==> src/rtl/mem_arb_pkg.sv <==
// Shared types and default sizes for the two-port memory arbiter.
package mem_arb_pkg;

  localparam int MEM_WORDS_DEF = 1024;
  localparam int AW_DEF        = 16;
  localparam int DW_DEF        = 16;
  localparam int CNT_W_DEF     = 16;

  typedef enum logic {
    PORT_IF = 1'b0,
    PORT_D  = 1'b1
  } port_e;

  // One in-flight access, carried alongside the memory's read latency.
  typedef struct packed {
    logic  valid;
    port_e port;
    logic  is_read;
    logic  err;
  } tag_t;

endpackage

==> src/rtl/mem_arbiter_if.sv <==
// CPU-side request ports, memory-side strobes and grant counters of mem_arbiter.
interface mem_arbiter_if #(
  parameter int AW    = mem_arb_pkg::AW_DEF,
  parameter int DW    = mem_arb_pkg::DW_DEF,
  parameter int CNT_W = mem_arb_pkg::CNT_W_DEF
);
  import mem_arb_pkg::*;

  // Handshake: a requester raises req with a stable payload and holds both
  // until it samples ack high at a rising edge; ack is combinational in that
  // cycle. Dropping req before ack withdraws the request without side effects.
  logic          if_req;
  logic [AW-1:0] if_addr;
  logic          if_ack;
  logic          if_rvalid;
  logic [DW-1:0] if_rdata;
  logic          if_err;

  logic          d_req;
  logic          d_we;
  logic [AW-1:0] d_addr;
  logic [DW-1:0] d_wdata;
  logic          d_ack;
  logic          d_rvalid;
  logic [DW-1:0] d_rdata;
  logic          d_err;

  logic             cnt_clr;
  logic [CNT_W-1:0] if_gnt_cnt;
  logic [CNT_W-1:0] d_gnt_cnt;

  logic          MemRead;
  logic          MemWrite;
  logic [AW-1:0] ADDR;
  logic [DW-1:0] Data_in;
  logic [DW-1:0] MemData;

  port_e rr_ptr;

  modport slave (
    input  if_req, if_addr, d_req, d_we, d_addr, d_wdata, cnt_clr, MemData,
    output if_ack, if_rvalid, if_rdata, if_err,
    output d_ack, d_rvalid, d_rdata, d_err,
    output if_gnt_cnt, d_gnt_cnt,
    output MemRead, MemWrite, ADDR, Data_in, rr_ptr
  );

  modport master (
    output if_req, if_addr, d_req, d_we, d_addr, d_wdata, cnt_clr, MemData,
    input  if_ack, if_rvalid, if_rdata, if_err,
    input  d_ack, d_rvalid, d_rdata, d_err,
    input  if_gnt_cnt, d_gnt_cnt,
    input  MemRead, MemWrite, ADDR, Data_in, rr_ptr
  );

endinterface

==> src/rtl/mem_arbiter_rr.sv <==
// Two-request round-robin arbiter; ptr names the port that wins the next tie.
module rr_arb2
  import mem_arb_pkg::*;
(
  input  logic       CLK,
  input  logic       reset,
  input  logic [1:0] req,
  output logic [1:0] gnt,
  output port_e      ptr
);

  always_comb begin
    gnt = req;
    if (req == 2'b11) begin
      gnt = (ptr == PORT_IF) ? 2'b01 : 2'b10;
    end
  end

  always_ff @(posedge CLK) begin
    if (reset) begin
      ptr <= PORT_IF;
    end else if (gnt[0]) begin
      ptr <= PORT_D;
    end else if (gnt[1]) begin
      ptr <= PORT_IF;
    end
  end

endmodule

==> src/rtl/mem_arbiter.sv <==
// Shares one single-port memory between instruction fetch and data load/store,
// issuing one in-order access per cycle and returning read data two cycles later.
module mem_arbiter
  import mem_arb_pkg::*;
#(
  parameter int MEM_WORDS = MEM_WORDS_DEF,
  parameter int AW        = AW_DEF,
  parameter int DW        = DW_DEF,
  parameter int CNT_W     = CNT_W_DEF
) (
  input  logic          CLK,
  input  logic          reset,
  mem_arbiter_if.slave  bus
);

  logic [1:0]       req;
  logic [1:0]       gnt;
  logic             issue;
  logic             is_read;
  logic             trap;
  port_e            gnt_port;
  logic [AW-1:0]    sel_addr;
  logic [DW-1:0]    rd_word;
  tag_t             tag1, tag2;
  logic             mem_read_q, mem_write_q;
  logic [AW-1:0]    addr_q;
  logic [DW-1:0]    wdata_q;
  logic [DW-1:0]    if_rdata_q, d_rdata_q;
  logic [CNT_W-1:0] if_cnt, d_cnt;

  // Requests are masked during reset so the pointer and counters stay put.
  assign req = {bus.d_req, bus.if_req} & {2{~reset}};

  rr_arb2 u_rr (
    .CLK   (CLK),
    .reset (reset),
    .req   (req),
    .gnt   (gnt),
    .ptr   (bus.rr_ptr)
  );

  always_comb begin
    issue    = |gnt;
    gnt_port = gnt[1] ? PORT_D : PORT_IF;
    sel_addr = gnt[1] ? bus.d_addr : bus.if_addr;
    is_read  = ~gnt[1] | ~bus.d_we;
    trap     = ({1'b0, sel_addr} >= (AW+1)'(MEM_WORDS));
    rd_word  = tag2.err ? '0 : bus.MemData;
  end

  always_ff @(posedge CLK) begin
    if (reset) begin
      mem_read_q  <= 1'b0;
      mem_write_q <= 1'b0;
      addr_q      <= '0;
      wdata_q     <= '0;
      tag1        <= '0;
      tag2        <= '0;
      if_rdata_q  <= '0;
      d_rdata_q   <= '0;
      if_cnt      <= '0;
      d_cnt       <= '0;
    end else begin
      mem_read_q  <= issue & is_read & ~trap;
      mem_write_q <= issue & ~is_read & ~trap;
      if (issue && !trap) addr_q <= sel_addr;
      if (issue && !is_read && !trap) wdata_q <= bus.d_wdata;
      tag1 <= '{valid: issue, port: gnt_port, is_read: is_read, err: trap};
      tag2 <= tag1;
      if (bus.if_rvalid) if_rdata_q <= bus.if_rdata;
      if (bus.d_rvalid)  d_rdata_q  <= bus.d_rdata;
      if (bus.cnt_clr) begin
        if_cnt <= '0;
        d_cnt  <= '0;
      end else begin
        if (gnt[0] && !(&if_cnt)) if_cnt <= if_cnt + CNT_W'(1);
        if (gnt[1] && !(&d_cnt))  d_cnt  <= d_cnt + CNT_W'(1);
      end
    end
  end

  assign bus.if_ack = gnt[0];
  assign bus.d_ack  = gnt[1];

  // Strobes are also gated by reset so a preload under reset is never touched.
  assign bus.MemRead  = mem_read_q & ~reset;
  assign bus.MemWrite = mem_write_q & ~reset;
  assign bus.ADDR     = addr_q;
  assign bus.Data_in  = wdata_q;

  assign bus.if_rvalid = ~reset & tag2.valid & (tag2.port == PORT_IF) & tag2.is_read;
  assign bus.if_err    = ~reset & tag2.valid & (tag2.port == PORT_IF) & tag2.err;
  assign bus.d_rvalid  = ~reset & tag2.valid & (tag2.port == PORT_D) & tag2.is_read;
  assign bus.d_err     = ~reset & tag2.valid & (tag2.port == PORT_D) & tag2.err;

  assign bus.if_rdata = reset ? '0 : (bus.if_rvalid ? rd_word : if_rdata_q);
  assign bus.d_rdata  = reset ? '0 : (bus.d_rvalid  ? rd_word : d_rdata_q);

  assign bus.if_gnt_cnt = if_cnt;
  assign bus.d_gnt_cnt  = d_cnt;

endmodule

==> src/flat_wrapper.sv <==
// flat-port wrapper written by rule: the top's interface ports become plain ports
module mem_arbiter_flat import mem_arb_pkg::*;
#(
  parameter int MEM_WORDS = MEM_WORDS_DEF,
  parameter int AW        = AW_DEF,
  parameter int DW        = DW_DEF,
  parameter int CNT_W     = CNT_W_DEF
)
  (CLK, reset, bus_if_req, bus_if_addr, bus_d_req, bus_d_we, bus_d_addr, bus_d_wdata, bus_cnt_clr, bus_MemData, bus_if_ack, bus_if_rvalid, bus_if_rdata, bus_if_err, bus_d_ack, bus_d_rvalid, bus_d_rdata, bus_d_err, bus_if_gnt_cnt, bus_d_gnt_cnt, bus_MemRead, bus_MemWrite, bus_ADDR, bus_Data_in, bus_rr_ptr);
  mem_arbiter_if #(.AW(AW), .DW(DW), .CNT_W(CNT_W)) bus_i ();
  input  logic CLK;
  input  logic reset;
  input wire logic [$bits(bus_i.if_req)-1:0] bus_if_req;
  input wire logic [$bits(bus_i.if_addr)-1:0] bus_if_addr;
  input wire logic [$bits(bus_i.d_req)-1:0] bus_d_req;
  input wire logic [$bits(bus_i.d_we)-1:0] bus_d_we;
  input wire logic [$bits(bus_i.d_addr)-1:0] bus_d_addr;
  input wire logic [$bits(bus_i.d_wdata)-1:0] bus_d_wdata;
  input wire logic [$bits(bus_i.cnt_clr)-1:0] bus_cnt_clr;
  input wire logic [$bits(bus_i.MemData)-1:0] bus_MemData;
  output wire logic [$bits(bus_i.if_ack)-1:0] bus_if_ack;
  output wire logic [$bits(bus_i.if_rvalid)-1:0] bus_if_rvalid;
  output wire logic [$bits(bus_i.if_rdata)-1:0] bus_if_rdata;
  output wire logic [$bits(bus_i.if_err)-1:0] bus_if_err;
  output wire logic [$bits(bus_i.d_ack)-1:0] bus_d_ack;
  output wire logic [$bits(bus_i.d_rvalid)-1:0] bus_d_rvalid;
  output wire logic [$bits(bus_i.d_rdata)-1:0] bus_d_rdata;
  output wire logic [$bits(bus_i.d_err)-1:0] bus_d_err;
  output wire logic [$bits(bus_i.if_gnt_cnt)-1:0] bus_if_gnt_cnt;
  output wire logic [$bits(bus_i.d_gnt_cnt)-1:0] bus_d_gnt_cnt;
  output wire logic [$bits(bus_i.MemRead)-1:0] bus_MemRead;
  output wire logic [$bits(bus_i.MemWrite)-1:0] bus_MemWrite;
  output wire logic [$bits(bus_i.ADDR)-1:0] bus_ADDR;
  output wire logic [$bits(bus_i.Data_in)-1:0] bus_Data_in;
  output wire logic [$bits(bus_i.rr_ptr)-1:0] bus_rr_ptr;
  assign bus_i.if_req = bus_if_req;
  assign bus_i.if_addr = bus_if_addr;
  assign bus_i.d_req = bus_d_req;
  assign bus_i.d_we = bus_d_we;
  assign bus_i.d_addr = bus_d_addr;
  assign bus_i.d_wdata = bus_d_wdata;
  assign bus_i.cnt_clr = bus_cnt_clr;
  assign bus_i.MemData = bus_MemData;
  assign bus_if_ack = bus_i.if_ack;
  assign bus_if_rvalid = bus_i.if_rvalid;
  assign bus_if_rdata = bus_i.if_rdata;
  assign bus_if_err = bus_i.if_err;
  assign bus_d_ack = bus_i.d_ack;
  assign bus_d_rvalid = bus_i.d_rvalid;
  assign bus_d_rdata = bus_i.d_rdata;
  assign bus_d_err = bus_i.d_err;
  assign bus_if_gnt_cnt = bus_i.if_gnt_cnt;
  assign bus_d_gnt_cnt = bus_i.d_gnt_cnt;
  assign bus_MemRead = bus_i.MemRead;
  assign bus_MemWrite = bus_i.MemWrite;
  assign bus_ADDR = bus_i.ADDR;
  assign bus_Data_in = bus_i.Data_in;
  assign bus_rr_ptr = bus_i.rr_ptr;
  mem_arbiter #(.MEM_WORDS(MEM_WORDS), .AW(AW), .DW(DW), .CNT_W(CNT_W)) u_core (.CLK(CLK), .reset(reset), .bus(bus_i));
endmodule
==> config.mk <==
export PLATFORM = ihp-sg13g2
export DESIGN_NAME = mem_arbiter_flat
export DESIGN_NICKNAME = d
export VERILOG_FILES = /design/src/rtl/mem_arb_pkg.sv /design/src/rtl/mem_arbiter_if.sv /design/src/rtl/mem_arbiter_rr.sv /design/src/rtl/mem_arbiter.sv /design/src/flat_wrapper.sv
export SDC_FILE = /design/constraint.sdc
export NUM_CORES = 1
export LEC_CHECK = 0
export BUFFER_PORTS_ARGS = -buffer_cell sg13g2_buf_1
export CORE_MARGIN = 24
export CORE_UTILIZATION = 56
export CTS_CLUSTER_DIAMETER = 200
export DETAILED_ROUTE_END_ITERATION = 16
export GPL_TIMING_DRIVEN = 0
export PLACE_DENSITY_LB_ADDON = 0.2
export SLEW_MARGIN = 20
export SYNTH_ARGS = -nofsm -noshare
export SYNTH_HDL_FRONTEND = slang
export SYNTH_HIERARCHICAL = 1
export SYNTH_SLANG_ARGS = --single-unit
==> constraint.sdc <==
create_clock -name CLK -period 4.3 [get_ports CLK]
set_input_delay 0.43 -clock CLK [delete_from_list [all_inputs] [get_ports CLK]]
set_output_delay 0.43 -clock CLK [all_outputs]
set_load 0.02 [all_outputs]
==> ihp-sg13g2_excerpts/config.mk <==
# Some lines of ihp-sg13g2/config.mk
# The design's config.mk overrides what is set with ?=.
export DONT_USE_CELLS += \
sg13g2_lgcp_1 \
sg13g2_sighold \
sg13g2_slgcp_1 \
sg13g2_dfrbp_2
export IO_PLACER_V ?= Metal2
export IO_PLACER_H ?= Metal3
export CORE_MARGIN ?= 17.5
export PLACE_DENSITY ?= 0.65
export MIN_ROUTING_LAYER    ?= Metal2
export MAX_ROUTING_LAYER    ?= Metal5
==> ihp-sg13g2_excerpts/tech.lef <==
# Some lines of ihp-sg13g2/lef/sg13g2_tech.lef
LAYER Metal2
  TYPE ROUTING ;
  DIRECTION VERTICAL ;
  PITCH 0.48 ;
  WIDTH 0.20 ;
END Metal2
LAYER Metal3
  TYPE ROUTING ;
  DIRECTION HORIZONTAL ;
  PITCH 0.42 ;
  WIDTH 0.20 ;
END Metal3
LAYER Metal4
  TYPE ROUTING ;
  DIRECTION VERTICAL ;
  PITCH 0.48 ;
  WIDTH 0.20 ;
END Metal4
LAYER Metal5
  TYPE ROUTING ;
  DIRECTION HORIZONTAL ;
  PITCH 0.42 ;
  WIDTH 0.20 ;
END Metal5
# Some lines of ihp-sg13g2/lef/sg13g2_stdcell.lef
SITE CoreSite
  CLASS CORE ;
  SIZE 0.48 BY 3.78 ;
END CoreSite
==> ihp-sg13g2_excerpts/setRC.tcl <==
# Some lines of ihp-sg13g2/setRC.tcl
# Resistance in kohm and capacitance in pF, per um of wire. Final timing uses extracted values instead.
set_layer_rc -layer Metal2 -resistance 2.53519E-03 -capacitance 1.69121E-04
set_layer_rc -layer Metal3 -resistance 1.54329E-03 -capacitance 1.82832E-04
set_layer_rc -layer Metal4 -resistance 6.31424E-04 -capacitance 1.66454E-04
set_layer_rc -layer Metal5 -resistance 6.84051E-04 -capacitance 8.57431E-05
set_wire_rc -signal -resistance 2.07259E-03 -capacitance 1.73072E-04
set_wire_rc -clock -resistance 2.48603E-03 -capacitance 1.44812E-04
==> ihp-sg13g2_excerpts/cells.lib <==
/* Excerpt of the cell library that the flow read, with its values unchanged. It holds, for a
   selection of cell families, the type with the most total area after synthesis (run 1). Some cells
   of the worst setup path after layout (run 1) are included. Some of that path's arcs have their
   delay table, with only the index points near the path's slews and loads. Where several tables fit
   an arc's edges, the slowest sets its delay; tables that set no delay on this path are left out.
   Other cells, attributes and tables are omitted. */
/* ihp-sg13g2/lib/sg13g2_stdcell_typ_1p20V_25C.lib */
library (sg13g2_stdcell_typ_1p20V_25C) {
  delay_model : table_lookup;
  capacitive_load_unit (1,pf);
  leakage_power_unit : "1pW";
  time_unit : "1ns";
  voltage_unit : "1V";
  nom_temperature : 25;
  nom_voltage : 1.2;
  operating_conditions (sg13g2_stdcell_typ_1p20V_25C) {
    process : 1;
    temperature : 25;
    voltage : 1.2;
  }
  lu_table_template (TIMING_DELAY_7x7ds1) {
    variable_1 : input_net_transition;
    variable_2 : total_output_net_capacitance;
  }
  cell (sg13g2_a21oi_1) {
    area : 9.072;
    cell_leakage_power : 114.477;
    pin (Y) {
      direction : "output";
      function : "!((A1*A2)+B1)";
      max_capacitance : 0.3;
    }
    pin (A1) {
      direction : "input";
      capacitance : 0.00301392;
    }
    pin (A2) {
      direction : "input";
      capacitance : 0.00304949;
    }
    pin (B1) {
      direction : "input";
      capacitance : 0.00287829;
    }
  }
  cell (sg13g2_a221oi_1) {
    area : 14.5152;
    pin (Y) {
      direction : "output";
      function : "!((A1*A2)+(B1*B2)+C1)";
      max_capacitance : 0.3;
      timing () {
        related_pin : "A2";
        timing_sense : negative_unate;
        timing_type : combinational;
        when : "(A1 * B1 * !B2 * !C1)";
        cell_rise (TIMING_DELAY_7x7ds1) {
          index_1 ("0.0966, 0.174");
          index_2 ("0.001, 0.0234, 0.039");
          values ( \
            "0.148888, 0.349803, 0.48724", \
            "0.16945, 0.373222, 0.510878" \
          );
        }
      }
    }
    pin (A1) {
      direction : "input";
      capacitance : 0.00296655;
    }
    pin (A2) {
      direction : "input";
      capacitance : 0.00300247;
    }
    pin (B1) {
      direction : "input";
      capacitance : 0.00292453;
    }
    pin (B2) {
      direction : "input";
      capacitance : 0.00302059;
    }
    pin (C1) {
      direction : "input";
      capacitance : 0.0028559;
    }
  }
  cell (sg13g2_and3_1) {
    area : 12.7008;
    pin (X) {
      direction : "output";
      function : "(A*B*C)";
      max_capacitance : 0.3;
      timing () {
        related_pin : "C";
        timing_sense : positive_unate;
        timing_type : combinational;
        cell_rise (TIMING_DELAY_7x7ds1) {
          index_1 ("0.0186, 0.0966, 0.174");
          index_2 ("0.001, 0.0234, 0.039");
          values ( \
            "0.102966, 0.178324, 0.22243", \
            "0.132, 0.208011, 0.252019", \
            "0.152779, 0.230248, 0.274508" \
          );
        }
      }
    }
    pin (A) {
      direction : "input";
      capacitance : 0.00253572;
    }
    pin (B) {
      direction : "input";
      capacitance : 0.00251441;
    }
    pin (C) {
      direction : "input";
      capacitance : 0.00252248;
    }
  }
  cell (sg13g2_buf_1) {
    area : 7.2576;
    pin (X) {
      direction : "output";
      function : "A";
      max_capacitance : 0.3;
      timing () {
        related_pin : "A";
        timing_sense : positive_unate;
        timing_type : combinational;
        cell_fall (TIMING_DELAY_7x7ds1) {
          index_1 ("0.0186, 0.0966, 0.174");
          index_2 ("0.001, 0.0234, 0.039, 0.0648");
          values ( \
            "0.0526983, 0.107891, 0.142774, 0.200168", \
            "0.0854813, 0.142136, 0.177085, 0.234525", \
            "0.105421, 0.163464, 0.198522, 0.256115" \
          );
        }
      }
    }
    pin (A) {
      direction : "input";
      capacitance : 0.00226339;
    }
  }
  cell (sg13g2_buf_8) {
    area : 23.5872;
    pin (X) {
      direction : "output";
      function : "A";
      max_capacitance : 2.4;
      timing () {
        related_pin : "A";
        timing_sense : positive_unate;
        timing_type : combinational;
        cell_fall (TIMING_DELAY_7x7ds1) {
          index_1 ("0.0186, 0.0966");
          index_2 ("0.001, 0.1872, 0.312");
          values ( \
            "0.0630408, 0.128584, 0.164302", \
            "0.100198, 0.166951, 0.202729" \
          );
        }
      }
    }
    pin (A) {
      direction : "input";
      capacitance : 0.00856578;
    }
  }
  cell (sg13g2_dfrbpq_1) {
    area : 48.9888;
    cell_leakage_power : 510.516;
    pin (Q) {
      direction : "output";
      function : "IQ";
      max_capacitance : 0.3;
    }
    pin (CLK) {
      direction : "input";
      capacitance : 0.00276968;
    }
    pin (D) {
      direction : "input";
      capacitance : 0.00141962;
    }
    pin (RESET_B) {
      direction : "input";
      capacitance : 0.00508666;
    }
    ff (IQ,IQN) {
      clear : "RESET_B'";
      clocked_on : "CLK";
      next_state : "D";
    }
  }
  cell (sg13g2_nand2_1) {
    area : 7.2576;
    cell_leakage_power : 81.2456;
    pin (Y) {
      direction : "output";
      function : "!(A*B)";
      max_capacitance : 0.3;
    }
    pin (A) {
      direction : "input";
      capacitance : 0.00288593;
    }
    pin (B) {
      direction : "input";
      capacitance : 0.00297812;
    }
  }
  cell (sg13g2_nand2b_1) {
    area : 9.072;
    pin (Y) {
      direction : "output";
      function : "!(!A_N*B)";
      max_capacitance : 0.3;
      timing () {
        related_pin : "B";
        timing_sense : negative_unate;
        timing_type : combinational;
        cell_rise (TIMING_DELAY_7x7ds1) {
          index_1 ("0.0186, 0.0966");
          index_2 ("0.001, 0.0234");
          values ( \
            "0.0261567, 0.0904872", \
            "0.0523392, 0.133828" \
          );
        }
      }
    }
    pin (A_N) {
      direction : "input";
      capacitance : 0.00224218;
    }
    pin (B) {
      direction : "input";
      capacitance : 0.00302537;
    }
  }
  cell (sg13g2_nor2b_1) {
    area : 9.072;
    cell_leakage_power : 130.258;
    pin (Y) {
      direction : "output";
      function : "!(A+!B_N)";
      max_capacitance : 0.3;
      timing () {
        related_pin : "B_N";
        timing_sense : positive_unate;
        timing_type : combinational;
        cell_rise (TIMING_DELAY_7x7ds1) {
          index_1 ("0.0966, 0.174, 0.3294");
          index_2 ("0.001, 0.0234");
          values ( \
            "0.105429, 0.236985", \
            "0.126989, 0.258726", \
            "0.15766, 0.290193" \
          );
        }
      }
    }
    pin (A) {
      direction : "input";
      capacitance : 0.00292348;
    }
    pin (B_N) {
      direction : "input";
      capacitance : 0.00226593;
    }
  }
  cell (sg13g2_o21ai_1) {
    area : 9.072;
    pin (Y) {
      direction : "output";
      function : "!((A1+A2)*B1)";
      max_capacitance : 0.3;
      timing () {
        related_pin : "A1";
        timing_sense : negative_unate;
        timing_type : combinational;
        cell_fall (TIMING_DELAY_7x7ds1) {
          index_1 ("0.0186, 0.0966");
          index_2 ("0.001, 0.0234, 0.039");
          values ( \
            "0.0463427, 0.141384, 0.206096", \
            "0.0732122, 0.176555, 0.241735" \
          );
        }
      }
    }
    pin (A1) {
      direction : "input";
      capacitance : 0.00337155;
    }
    pin (A2) {
      direction : "input";
      capacitance : 0.0033406;
    }
    pin (B1) {
      direction : "input";
      capacitance : 0.00320963;
    }
  }
}
-- The excerpt's cells in the synthesized netlist (run 1)
- instances and area (library cell ; number ; total area (µm²)):
    dfrbpq_1 ; 107 ; 5241.8
    a21oi_1 ; 105 ; 952.6
    nand2_1 ; 105 ; 762.0
    nor2b_1 ; 33 ; 299.4
    o21ai_1 ; 31 ; 281.2
    buf_1 ; 27 ; 196.0
    a221oi_1 ; 13 ; 188.7
    and3_1 ; 10 ; 127.0
    buf_8 ; 4 ; 94.3
    nand2b_1 ; 2 ; 18.1
    types not in the excerpt (23) ; 148 ; 1349.9
    total ; 585 ; 9511.1

-- Worst setup path after layout (run 1), arc by arc
With extracted wires. A load is pins plus wire; the timer also models wire resistance, so a delay can differ from the table's value at that load.
- path kind: input to register
- arrival at the input port: 0.4300 ns
- arcs (library cell ; pins ; edges ; input wire delay (ns) ; input slew (ns) ; load capacitance (pF) ; arc delay (ns) ; arrival at the output (ns)):
    buf_1 ; A->X ; rise->rise ; 0.0001 ; 0.0001 ; 0.0106 ; 0.0699 ; 0.5000
    buf_4 ; A->X ; rise->rise ; 0.0001 ; 0.0510 ; 0.0331 ; 0.1143 ; 0.6143
    buf_1 ; A->X ; rise->rise ; 0.0007 ; 0.0489 ; 0.0163 ; 0.1074 ; 0.7224
    buf_1 ; A->X ; rise->rise ; 0.0002 ; 0.0745 ; 0.0370 ; 0.1772 ; 0.8999
    buf_1 ; A->X ; rise->rise ; 0.0005 ; 0.1562 ; 0.0110 ; 0.1287 ; 1.0291
    buf_1 ; A->X ; rise->rise ; 0.0001 ; 0.0563 ; 0.0416 ; 0.1823 ; 1.2115
    nor2b_1 ; A->Y ; rise->fall ; 0.0006 ; 0.1744 ; 0.0117 ; 0.1022 ; 1.3143
    nand2b_1 ; B->Y ; fall->rise ; 0.0001 ; 0.0727 ; 0.0031 ; 0.0515 ; 1.3659
    and2_1 ; B->X ; rise->rise ; 0.0000 ; 0.0377 ; 0.0151 ; 0.1218 ; 1.4877
    buf_8 ; A->X ; rise->rise ; 0.0001 ; 0.0732 ; 0.0247 ; 0.0917 ; 1.5795
    buf_1 ; A->X ; rise->rise ; 0.0003 ; 0.0277 ; 0.0484 ; 0.1887 ; 1.7685
    nor2b_1 ; B_N->Y ; rise->rise ; 0.0010 ; 0.2019 ; 0.0113 ; 0.1931 ; 1.9626
    and3_1 ; C->X ; rise->rise ; 0.0001 ; 0.1089 ; 0.0174 ; 0.1908 ; 2.1535
    o21ai_1 ; A1->Y ; rise->fall ; 0.0005 ; 0.0891 ; 0.0044 ; 0.0863 ; 2.2403
    buf_4 ; A->X ; fall->fall ; 0.0000 ; 0.0601 ; 0.0430 ; 0.1115 ; 2.3518
    buf_8 ; A->X ; fall->fall ; 0.0002 ; 0.0470 ; 0.0194 ; 0.0830 ; 2.4351
    buf_1 ; A->X ; fall->fall ; 0.0003 ; 0.0235 ; 0.0337 ; 0.1328 ; 2.5682
    a221oi_1 ; A2->Y ; fall->rise ; 0.0002 ; 0.1096 ; 0.0035 ; 0.1746 ; 2.7430
- data arrival time: 2.7430 ns
- data required time: 4.4892 ns
- path slack: 1.7461 ns

==> impl_metrics.env, run 1 <==
export IMPL_switchingPower_mw=0.285
export IMPL_setup_viol=0
export IMPL_cp_arrival_ns=2.74
export IMPL_grtUsageTotal_pct=9.36
export IMPL_violations="fanout limit"
export IMPL_fin_util_pct=74.9
export IMPL_hold_viol_final=0
export IMPL_synth_area_leader_cell="dfrbpq_1"
export IMPL_start_kind="input pin"
export IMPL_die_h_um=178
export IMPL_clock_latency_ns=0.33
export IMPL_h_tree_depth=4
export IMPL_dieArea_um2=31800
export IMPL_antenna_cells=0
export IMPL_fin_nets=981
export IMPL_cts_resized=0
export IMPL_netSwitchingFraction_pct=14.6
export IMPL_crit_fanout=8
export IMPL_crit_end="u_core/bus.ADDR[8]"
export IMPL_status="finished, violations left"
export IMPL_ios=175
export IMPL_first_iter_violations=260
export IMPL_cts_hold_fix_buffers=0
export IMPL_grt_pass1_wl_um=33600
export IMPL_worstMarginPinSlew_ns=0.364
export IMPL_grt_pass1_vias=4873
export IMPL_die_width_um=178
export IMPL_worstSetupPathType="in -> reg"
export IMPL_io_buffers=174
export IMPL_p_int_mw=1.66
export IMPL_period_minus_slack_ns=2.55
export IMPL_reg2reg_depth=11
export IMPL_ys_seq_elements=107
export IMPL_skew_ns=0.00473
export IMPL_viasPerCell=5.50
export IMPL_cts_sinks=107
export IMPL_combPwrFrac_pct=4.2
export IMPL_grt_max_degree=17
export IMPL_vdd_ir_drop_worst_v=0.00259
export IMPL_via_count=5025
export IMPL_seqPwrFrac_pct=69.4
export IMPL_ys_top_cells_by_area="dfrbpq_1 (55%), a21oi_1 (10%), nand2_1 (8.0%), nor2b_1 (3.1%), o21ai_1 (3.0%)"
export IMPL_postCtsSetupRepairBufs=0
export IMPL_max_freq_ghz=0.392
export IMPL_hpwl_um=18700
export IMPL_drc=0
export IMPL_clk_pin_slew_ns=0.04
export IMPL_start_util_pct=58.6
export IMPL_synthCells=585
export IMPL_clk_path_buf_depth=2
export IMPL_drtAntennaViolNets=0
export IMPL_fillers=748
export IMPL_core_um2=16200
export IMPL_root_buffer="buf_4"
export IMPL_synth_cell_types=33
export IMPL_syn_mean_instance_area_um2=16.3
export IMPL_first_pass_iters=4
export IMPL_period_share_pct=59.4
export IMPL_antenna_found_initial=0
export IMPL_reg2reg_to="u_core/bus.ADDR[8]"
export IMPL_final_cells=914
export IMPL_cts_tree="built"
export IMPL_drive_gt1_share_pct=4.60
export IMPL_critPathLaunch="reset"
export IMPL_r2r_start="u_core/u_rr/ptr"
export IMPL_p_per_area_nw_per_um2=160
export IMPL_ys_seq_area_share_pct=55.1
export IMPL_synth_main_ff_cell="dfrbpq_1"
export IMPL_rsz0062_at_grt="no"
export IMPL_r2r_slack_ns=2.48
export IMPL_tapCellCount=0
export IMPL_maxSlewViolCount=0
export IMPL_gr_total_overflow=0
export IMPL_netlist_area_um2=9510
export IMPL_slew_headroom_pct=85.5
export IMPL_ys_warn_count=5
export IMPL_whs_ns=0.244
export IMPL_synth_top_area_share_pct=55.1
export IMPL_rows=33
export IMPL_drv_fanout=1
export IMPL_critPathCaptureType="register"
export IMPL_min_path_type="in -> reg"
export IMPL_leakagePower_nw=310
export IMPL_drv_cap=0
export IMPL_wl_per_cell_um=24.3
export IMPL_dp_cells=892
export IMPL_cts_buffers=17
export IMPL_place_congestion=0.528
export IMPL_drt_total_wl_um=22200
export IMPL_syn_to_final_growth_pct=27.8
export IMPL_cp_data_required_time_ns=4.49
export IMPL_tns_ns=0
export IMPL_p_clk_share_pct=26.4
-- worst max-delay path, stage by stage --
cell and delay [ns]:
buf_1 0.07, buf_4 0.11, buf_1 0.11, buf_1 0.18, buf_1 0.13, buf_1 0.18, nor2b_1 0.10, nand2b_1 0.05
and2_1 0.12, buf_8 0.09, buf_1 0.19, nor2b_1 0.19, and3_1 0.19, o21ai_1 0.09, buf_4 0.11, buf_8 0.08
buf_1 0.13, a221oi_1 0.17
-- per-stage QoR --
step	total power [mW]	cell area, um2	worst slack (ns)
floorplan	1.41	10300	2.24
global placement	1.44	11500	1.87
detailed placement	1.45	11700	1.38
CTS	1.96	12200	1.71
global route	2.01	12200	1.52
finish	1.95	12200	1.75
-- power by group through the flow --
stage          logic, mW  clock network [mW]  registers (mW)
2_1_floorplan     0.0450                   0            1.37
3_3_place_gp      0.0719                   0            1.37
3_5_place_dp      0.0789                   0            1.37
4_1_cts           0.0794               0.527            1.35
5_1_grt           0.0915               0.562            1.35
6_report          0.0813               0.515            1.35
-- cells in the mapped netlist (2+ instances only) --
library cell	number
buf_1	27
inv_2	2
dfrbpq_1	107
or3_1	6
buf_4	6
buf_8	4
inv_1	30
a221oi_1	13
o21ai_1	31
nand2b_1	2
nand2_1	105
and3_1	10
nand3_1	19
and2_1	10
nor3_1	15
a21oi_1	105
buf_2	7
nand3b_1	2
nand4_1	9
or2_1	3
nor2b_1	33
tiehi	2
nor4_1	8
nor2_1	19
and4_1	2
-- registers in the layout, summed over array words and instances (netlist names), 4 cells and up --
name,count
u_core/tag1,4
u_core/bus.if_gnt_cnt,16
u_core/bus.d_gnt_cnt,16
u_core/if_rdata_q,16
u_core/bus.ADDR,16
u_core/tag2,4
u_core/bus.Data_in,16
u_core/d_rdata_q,16
-- how the worst min path moves through the flow --
| stage | from | endpoint | slack, ns | depth (start not counted) |
|---|---|---|---|---|
| floorplan | u_core/tag1[0] | u_core/tag2[0] | 0.25 | 1 |
| global placement | u_core/tag1[1] | u_core/tag2[1] | 0.25 | 1 |
| detailed placement | u_core/tag1[0] | u_core/tag2[0] | 0.25 | 1 |
| CTS | reset | u_core/u_rr/ptr | 0.23 | 2 |
| global route | reset | u_core/u_rr/ptr | 0.23 | 2 |
| finish | reset | u_core/u_rr/ptr | 0.24 | 2 |
-- routing by layer --
layer,vias to the layer above,global-route usage [%],wire (um)
Metal5,-,0,0
Metal2,2247,25.9,12700
Metal1,2625,-,-
Metal4,0,0.257,967
Metal3,153,12.8,8580
-- area by class of cell --
cell class              count  area (um2)  area share, %
flip-flops and latches    107        5240           43.1
clock inverters             5        27.2          0.224
plain buffers              44         441           3.63
repair buffers            202        1470           12.1
clock buffers              17         392           3.22
inverters                  32         178           1.46
tie cells                 107         777           6.39
multi-input cells         400        3640           29.9
-- cells in the final DEF (no fill, tap or decap), types with 2 or more instances in the layout --
cell type  netlist  final
nand2b_1         2      2
and2_1          10     10
nor4_1           8      8
nor2_1          19     19
nand3b_1         2      2
or2_1            3      3
buf_4            6      7
nand4_1          9      9
buf_2            7      7
a21oi_1        105    105
buf_1           27    229
dfrbpq_1       107    107
o21ai_1         31     31
buf_8            4     20
nand2_1        105    105
a221oi_1        13     13
nor2b_1         33     33
inv_1           30     35
inv_2            2      2
nand3_1         19     19
nor3_1          15     15
tiehi            2    107
and3_1          10     10
or3_1            6      6
and4_1           2      2
-- kinds of logic after synthesis --
| kind of cell | count (synthesis) | synth area share, % |
|---|---|---|
| flip-flops | 107 | 55.1 |
| buffers and inverters | 76 | 6.51 |
| multiplexers | 1 | 0.191 |
| AO/OA/AOI/OAI | 150 | 15.1 |
| AND/OR/NAND/NOR | 249 | 22.9 |
| other | 2 | 0.153 |
Power figures use the tool's default switching activity.
==> run 2, diff against run 1 <==
- CORE_UTILIZATION: 56 -> 47
- clock period: 4.3 -> 2.2 ns (I/O delays scaled with it)
==> run 2 against run 1 <==
Net effect: the flow still finishes with violations (fanout limit); die area increased by 14%; largest cell class unchanged; cell count unchanged; non-clock buffer count did not move; final area up 3.2%; first-iteration DRC count shrank 25%; worst setup slack got worse by 1.6 ns; sequential power increased by 96%; global-route usage shrank 0.74 points; utilization decreased by 10 points; combinational power up 100%.
==> impl_metrics.env, run 2 (synthesis gave the netlist of run 1 again) <==
export IMPL_core_um2=19300
export IMPL_place_congestion=0.580
export IMPL_slew_headroom_pct=85.7
export IMPL_drv_fanout=1
export IMPL_rows=36
export IMPL_drive_gt1_share_pct=5.36
export IMPL_gr_total_overflow=0
export IMPL_critPathCaptureType="register"
export IMPL_p_int_mw=3.80
export IMPL_final_common_cell="buf_1"
export IMPL_first_pass_iters=4
export IMPL_setup_viol=0
export IMPL_grt_pass1_vias=5102
export IMPL_hold_viol_final=0
export IMPL_cp_cell_sequence="buf_1 > buf_4 > buf_2 > buf_8 > buf_1 > buf_4 > nor2b_1 > nand2b_1 > and2_1 > buf_8 > buf_2 > nor2b_2 > and3_2 > o21ai_1 > buf_4 > buf_8 > buf_1 > a221oi_1"
export IMPL_crit_fanout=8
export IMPL_die_h_um=190
export IMPL_status="finished, violations left"
export IMPL_io_buffers=174
export IMPL_clock_latency_ns=0.29
export IMPL_ios=175
export IMPL_p_per_area_nw_per_um2=356
export IMPL_vdd_ir_drop_worst_v=0.00499
export IMPL_first_iter_violations=196
export IMPL_maxSlewViolCount=0
export IMPL_cp_data_required_time_ns=2.35
export IMPL_max_freq_ghz=0.485
export IMPL_fin_nets=981
export IMPL_violations="fanout limit"
export IMPL_start_util_pct=49.2
export IMPL_worst_slack_ns=0.137
export IMPL_h_tree_depth=4
export IMPL_tapCellCount=0
export IMPL_period_minus_slack_ns=2.06
export IMPL_drtAntennaViolNets=0
export IMPL_slowest_delay_ns=0.18
export IMPL_cts_tree="built"
export IMPL_viasPerCell=5.43
export IMPL_worstSetupPathType="in -> reg"
export IMPL_cts_hold_fix_buffers=0
export IMPL_final_cells=914
export IMPL_p_clk_share_pct=37.0
export IMPL_skew_ns=0.00318
export IMPL_drt_total_wl_um=23200
export IMPL_cp_arrival_ns=2.22
export IMPL_drv_cap=0
export IMPL_syn_to_final_growth_pct=31.9
export IMPL_combPwrFrac_pct=3.7
export IMPL_grt_max_degree=17
export IMPL_grtUsageTotal_pct=8.61
export IMPL_die_width_um=190
export IMPL_netSwitchingFraction_pct=14.9
export IMPL_antenna_cells=0
export IMPL_place_area_um2=11700
export IMPL_clk_pin_slew_ns=0.03
export IMPL_postCtsSetupRepairBufs=0
export IMPL_wl_per_cell_um=25.4
export IMPL_min_path_type="in -> reg"
export IMPL_drc=0
export IMPL_stdcell_area_um2=12500
export IMPL_dieArea_um2=36200
export IMPL_antenna_found_initial=0
export IMPL_clk_path_buf_depth=2
export IMPL_cts_resized=5
export IMPL_final_cell_mix="buf_1 (224), dfrbpq_1 (107), tiehi (107)"
export IMPL_hpwl_um=19000
export IMPL_dp_slack_ns=-0.606
export IMPL_root_buffer="buf_8"
export IMPL_period_share_pct=93.8
export IMPL_dp_cells=892
export IMPL_via_count=4965
export IMPL_switchingPower_mw=0.664
export IMPL_leakagePower_nw=479
export IMPL_worstMarginPinSlew_ns=0.360
export IMPL_cp_slowest_cell="and3_2"
export IMPL_cts_buffers=17
export IMPL_grt_pass1_wl_um=35500
export IMPL_start_kind="input pin"
export IMPL_cts_sinks=107
export IMPL_seqPwrFrac_pct=59.3
-- run 2: cell type report --
type / count / area (um2)
clock inverter: 5 / 27.2
buffer: 44 / 443
inverter: 32 / 178
clock buffer: 17 / 749
sequential: 107 / 5240
fill: 1024 / 6790
tie: 107 / 777
multi-input combinational: 400 / 3640
timing repair buffer: 202 / 1490
-- run 2: per-stage QoR --
step	setup TNS, ns	utilization, %	power [mW]	hold WS (ns)
finish	0	64.9	4.46	0.0938
global route	-0.0232	64.9	4.58	0.0723
CTS	0	64.8	4.49	0.0746
detailed placement	-22.48	60.7	2.83	0.250
global placement	-0.203	59.7	2.82	0.250
floorplan	0	-	2.76	0.246
-- run 2: critical path, delay by kind of cell --
| family | cells | cell delay, ns |
|---|---|---|
| buf+inv | 11 | 1.19 |
| simple gates | 5 | 0.56 |
| compound gates | 2 | 0.25 |
-- run 2: final timing paths --
check | slack, ns | endpoint | depth (start not counted) | start
setup / recovery | 0.14 | u_core/bus.ADDR[7] | 18 | reset
hold / removal | 0.09 | u_core/bus.Data_in[5] | 3 | bus_d_wdata[5]
hold reg to reg | 0.26 | u_core/tag2[0] | 1 | u_core/tag1[0]
setup reg to reg | 0.54 | u_core/bus.ADDR[7] | 11 | u_core/u_rr/ptr
-- run 2: routing by layer --
layer	GRT usage, %	routed length [um]
Metal4	0.0859	390
Metal5	0	14
Metal3	13.2	10100
Metal2	22.2	12700
-- run 2: power groups by stage --
stage                     logic [mW]  registers (mW)  clock network, mW
after floorplan               0.0879            2.68                  0
after global placement         0.144            2.67                  0
after detailed placement       0.157            2.67                  0
after CTS                      0.159            2.65               1.68
after global routing           0.184            2.65               1.75
final                          0.164            2.65               1.65
==> run 3, diff against run 2 <==
--- a/config.mk
+++ b/config.mk
@@ -14,2 +14,3 @@
 export PLACE_DENSITY_LB_ADDON = 0.2
+export SETUP_SLACK_MARGIN = 0.1
 export SLEW_MARGIN = 20
==> constraint.sdc (replaced) <==
create_clock -name CLK -period 2.2 [get_ports CLK]
set_input_delay 0.11 -clock CLK [delete_from_list [all_inputs] [get_ports CLK]]
set_output_delay 0.11 -clock CLK [all_outputs]
set_load 0.02 [all_outputs]
==> run 3 against run 2 <==
Net effect: the run still ends with fanout limit unresolved; count of clock-buffer cells in the layout unchanged; global-route usage increased by 0.20 points; fmax increased by 6.3%; wire length increased by 2.4%; worst setup slack improved by 0.12 ns; critical path depth unchanged.
==> impl_metrics.env, run 3 (synthesis gave the netlist of run 1 again) <==
export IMPL_status="finished, violations left"
export IMPL_violations="fanout limit"
export IMPL_cp_cell_sequence="buf_1 > buf_4 > buf_2 > buf_8 > buf_1 > buf_4 > nor2b_1 > nand2b_1 > and2_1 > buf_8 > buf_2 > nor2b_2 > and3_1 > o21ai_1 > buf_4 > buf_8 > buf_1 > a221oi_1"
export IMPL_h_tree_depth=4
export IMPL_start_kind="input pin"
export IMPL_first_pass_iters=4
export IMPL_cp_arrival_ns=2.09
export IMPL_cts_tree="built"
export IMPL_dieArea_um2=36200
export IMPL_cts_sinks=107
export IMPL_tns_ns=0
export IMPL_cp_num_cells=18
export IMPL_wl_metal3_um=10100
export IMPL_grtUsageTotal_pct=8.81
export IMPL_r2r_slack_ns=0.52
export IMPL_crit_fanout=8
export IMPL_cts_buffers=17
export IMPL_tapCellCount=0
export IMPL_drc=0
export IMPL_skew_ns=0.00349
export IMPL_wl_per_cell_um=25.5
export IMPL_cp_slowest_cell="and3_1"
export IMPL_crit_end="u_core/bus.ADDR[7]"
export IMPL_maxSlewViolCount=0
export IMPL_clock_latency_ns=0.29
export IMPL_path_delay_family="buffers and inverters"
export IMPL_first_iter_violations=215
export IMPL_grtUsagemetal4_pct=0.0859
export IMPL_root_buffer="buf_8"
export IMPL_vdd_ir_drop_worst_v=0.00500
export IMPL_reg2reg_depth=11
export IMPL_fin_nets=998
export IMPL_clk_path_buf_depth=2
export IMPL_ios=175
export IMPL_leakagePower_nw=469
export IMPL_drv_cap=0
export IMPL_whs_path_depth=3
export IMPL_clk_pin_slew_ns=0.03
export IMPL_start_util_pct=49.2
export IMPL_use_metal2_pct=23.0
export IMPL_reg2reg_to="u_core/bus.ADDR[7]"
export IMPL_viasPerCell=5.45
export IMPL_syn_to_final_growth_pct=34.9
export IMPL_core_um2=19300
export IMPL_hold_viol_final=0
export IMPL_die_width_um=190
export IMPL_postCtsSetupRepairBufs=0
export IMPL_max_freq_ghz=0.515
export IMPL_metal2_length_um=13100
export IMPL_drtAntennaViolNets=0
export IMPL_critPathLaunch="reset"
export IMPL_use_metal3_pct=13.3
export IMPL_io_buffers=174
export IMPL_stdcell_area_um2=12800
export IMPL_drive_gt1_share_pct=5.16
export IMPL_grt_pass1_vias=5192
export IMPL_wl_metal4_um=586
export IMPL_period_minus_slack_ns=1.94
export IMPL_globalRoute_busiestLayer="Metal2"
export IMPL_place_congestion=0.580
export IMPL_slew_headroom_pct=85.7
export IMPL_final_cell_mix="buf_1 (224), dfrbpq_1 (107), tiehi (107)"
export IMPL_worstMarginPinSlew_ns=0.360
export IMPL_r2r_start="u_core/u_rr/ptr"
export IMPL_grt_pass1_wl_um=36300
export IMPL_antenna_found_initial=0
export IMPL_p_per_area_nw_per_um2=349
export IMPL_critPathCaptureType="register"
export IMPL_place_area_um2=11700
export IMPL_rsz0062_at_grt="no"
export IMPL_cp_num_buf_inv=11
export IMPL_drv_fanout=1
export IMPL_gr_total_overflow=0
export IMPL_slowest_delay_ns=0.17
export IMPL_via_count=5073
export IMPL_setup_viol=0
export IMPL_hpwl_um=19000
export IMPL_drt_total_wl_um=23800
export IMPL_worstSetupPathType="in -> reg"
export IMPL_cp_data_required_time_ns=2.35
export IMPL_min_path_type="in -> reg"
export IMPL_period_share_pct=88.2
export IMPL_final_common_cell="buf_1"
export IMPL_antenna_cells=0
export IMPL_die_h_um=190
export IMPL_rows=36
export IMPL_grt_max_degree=17
## run 3: cell type report
class / count / area, um2
plain buffers: 44 / 443
clock buffers: 17 / 749
repair buffers: 219 / 1770
multi-input cells: 400 / 3640
tie cells: 107 / 777
clock inverters: 5 / 27.2
inverters: 32 / 178
flip-flops and latches: 107 / 5240
fillers: 995 / 6510
## run 3: power by group
| part | internal, mW | switching [mW] |
|---|---|---|
| sequential | 2.65 | 0.00357 |
| clock | 1.09 | 0.552 |
| combinational | 0.0758 | 0.107 |
| total | 3.82 | 0.663 |
## run 3: worst min-delay path by stage
stage / start / end / slack (ns)
floorplan: reset / u_core/u_rr/ptr / 0.17
global placement: u_core/tag1[3] / u_core/tag2[3] / 0.25
detailed placement: u_core/tag1[3] / u_core/tag2[3] / 0.25
CTS: bus_d_addr[4] / u_core/bus.ADDR[4] / 0.03
global route: bus_d_addr[2] / u_core/bus.ADDR[2] / 0.03
finish: bus_d_addr[3] / u_core/bus.ADDR[3] / 0.05
## run 3: worst register-to-register path: stages, from the launching register on
cell,delay [ns]
dfrbpq_1,0.21
nand2b_1,0.09
and2_1,0.11
buf_8,0.08
buf_2,0.13
nor2b_2,0.15
and3_1,0.17
o21ai_1,0.09
buf_4,0.12
buf_8,0.09
buf_1,0.13
a221oi_1,0.17
## run 3: per-stage QoR
stage | total power [mW] | std cells | setup slack, ns | utilization, % | hold slack, ns
5_1_grt | 4.60 | 931 | 0.109 | 66.3 | 0.0318
6_report | 4.48 | 931 | 0.259 | 66.3 | 0.0493
4_1_cts | 4.51 | 931 | 0.141 | 66.2 | 0.0255
2_1_floorplan | 2.76 | 690 | 0.458 | - | 0.166
3_3_place_gp | 2.82 | 864 | 0.0476 | 59.7 | 0.250
3_5_place_dp | 2.83 | 892 | -0.496 | 60.7 | 0.250
## run 3: per-layer routing
metal,part of all wire [%],up-vias
Metal2,55,2309
Metal5,0,-
Metal4,2.5,0
Metal3,43,108
Metal1,-,2656
## run 3: what timing repair did
action,4_1_cts,5_1_grt
endpoints found under the hold margin,17,0
resized for setup,5,4
hold buffers,17,0
endpoints found under the setup margin,36,25
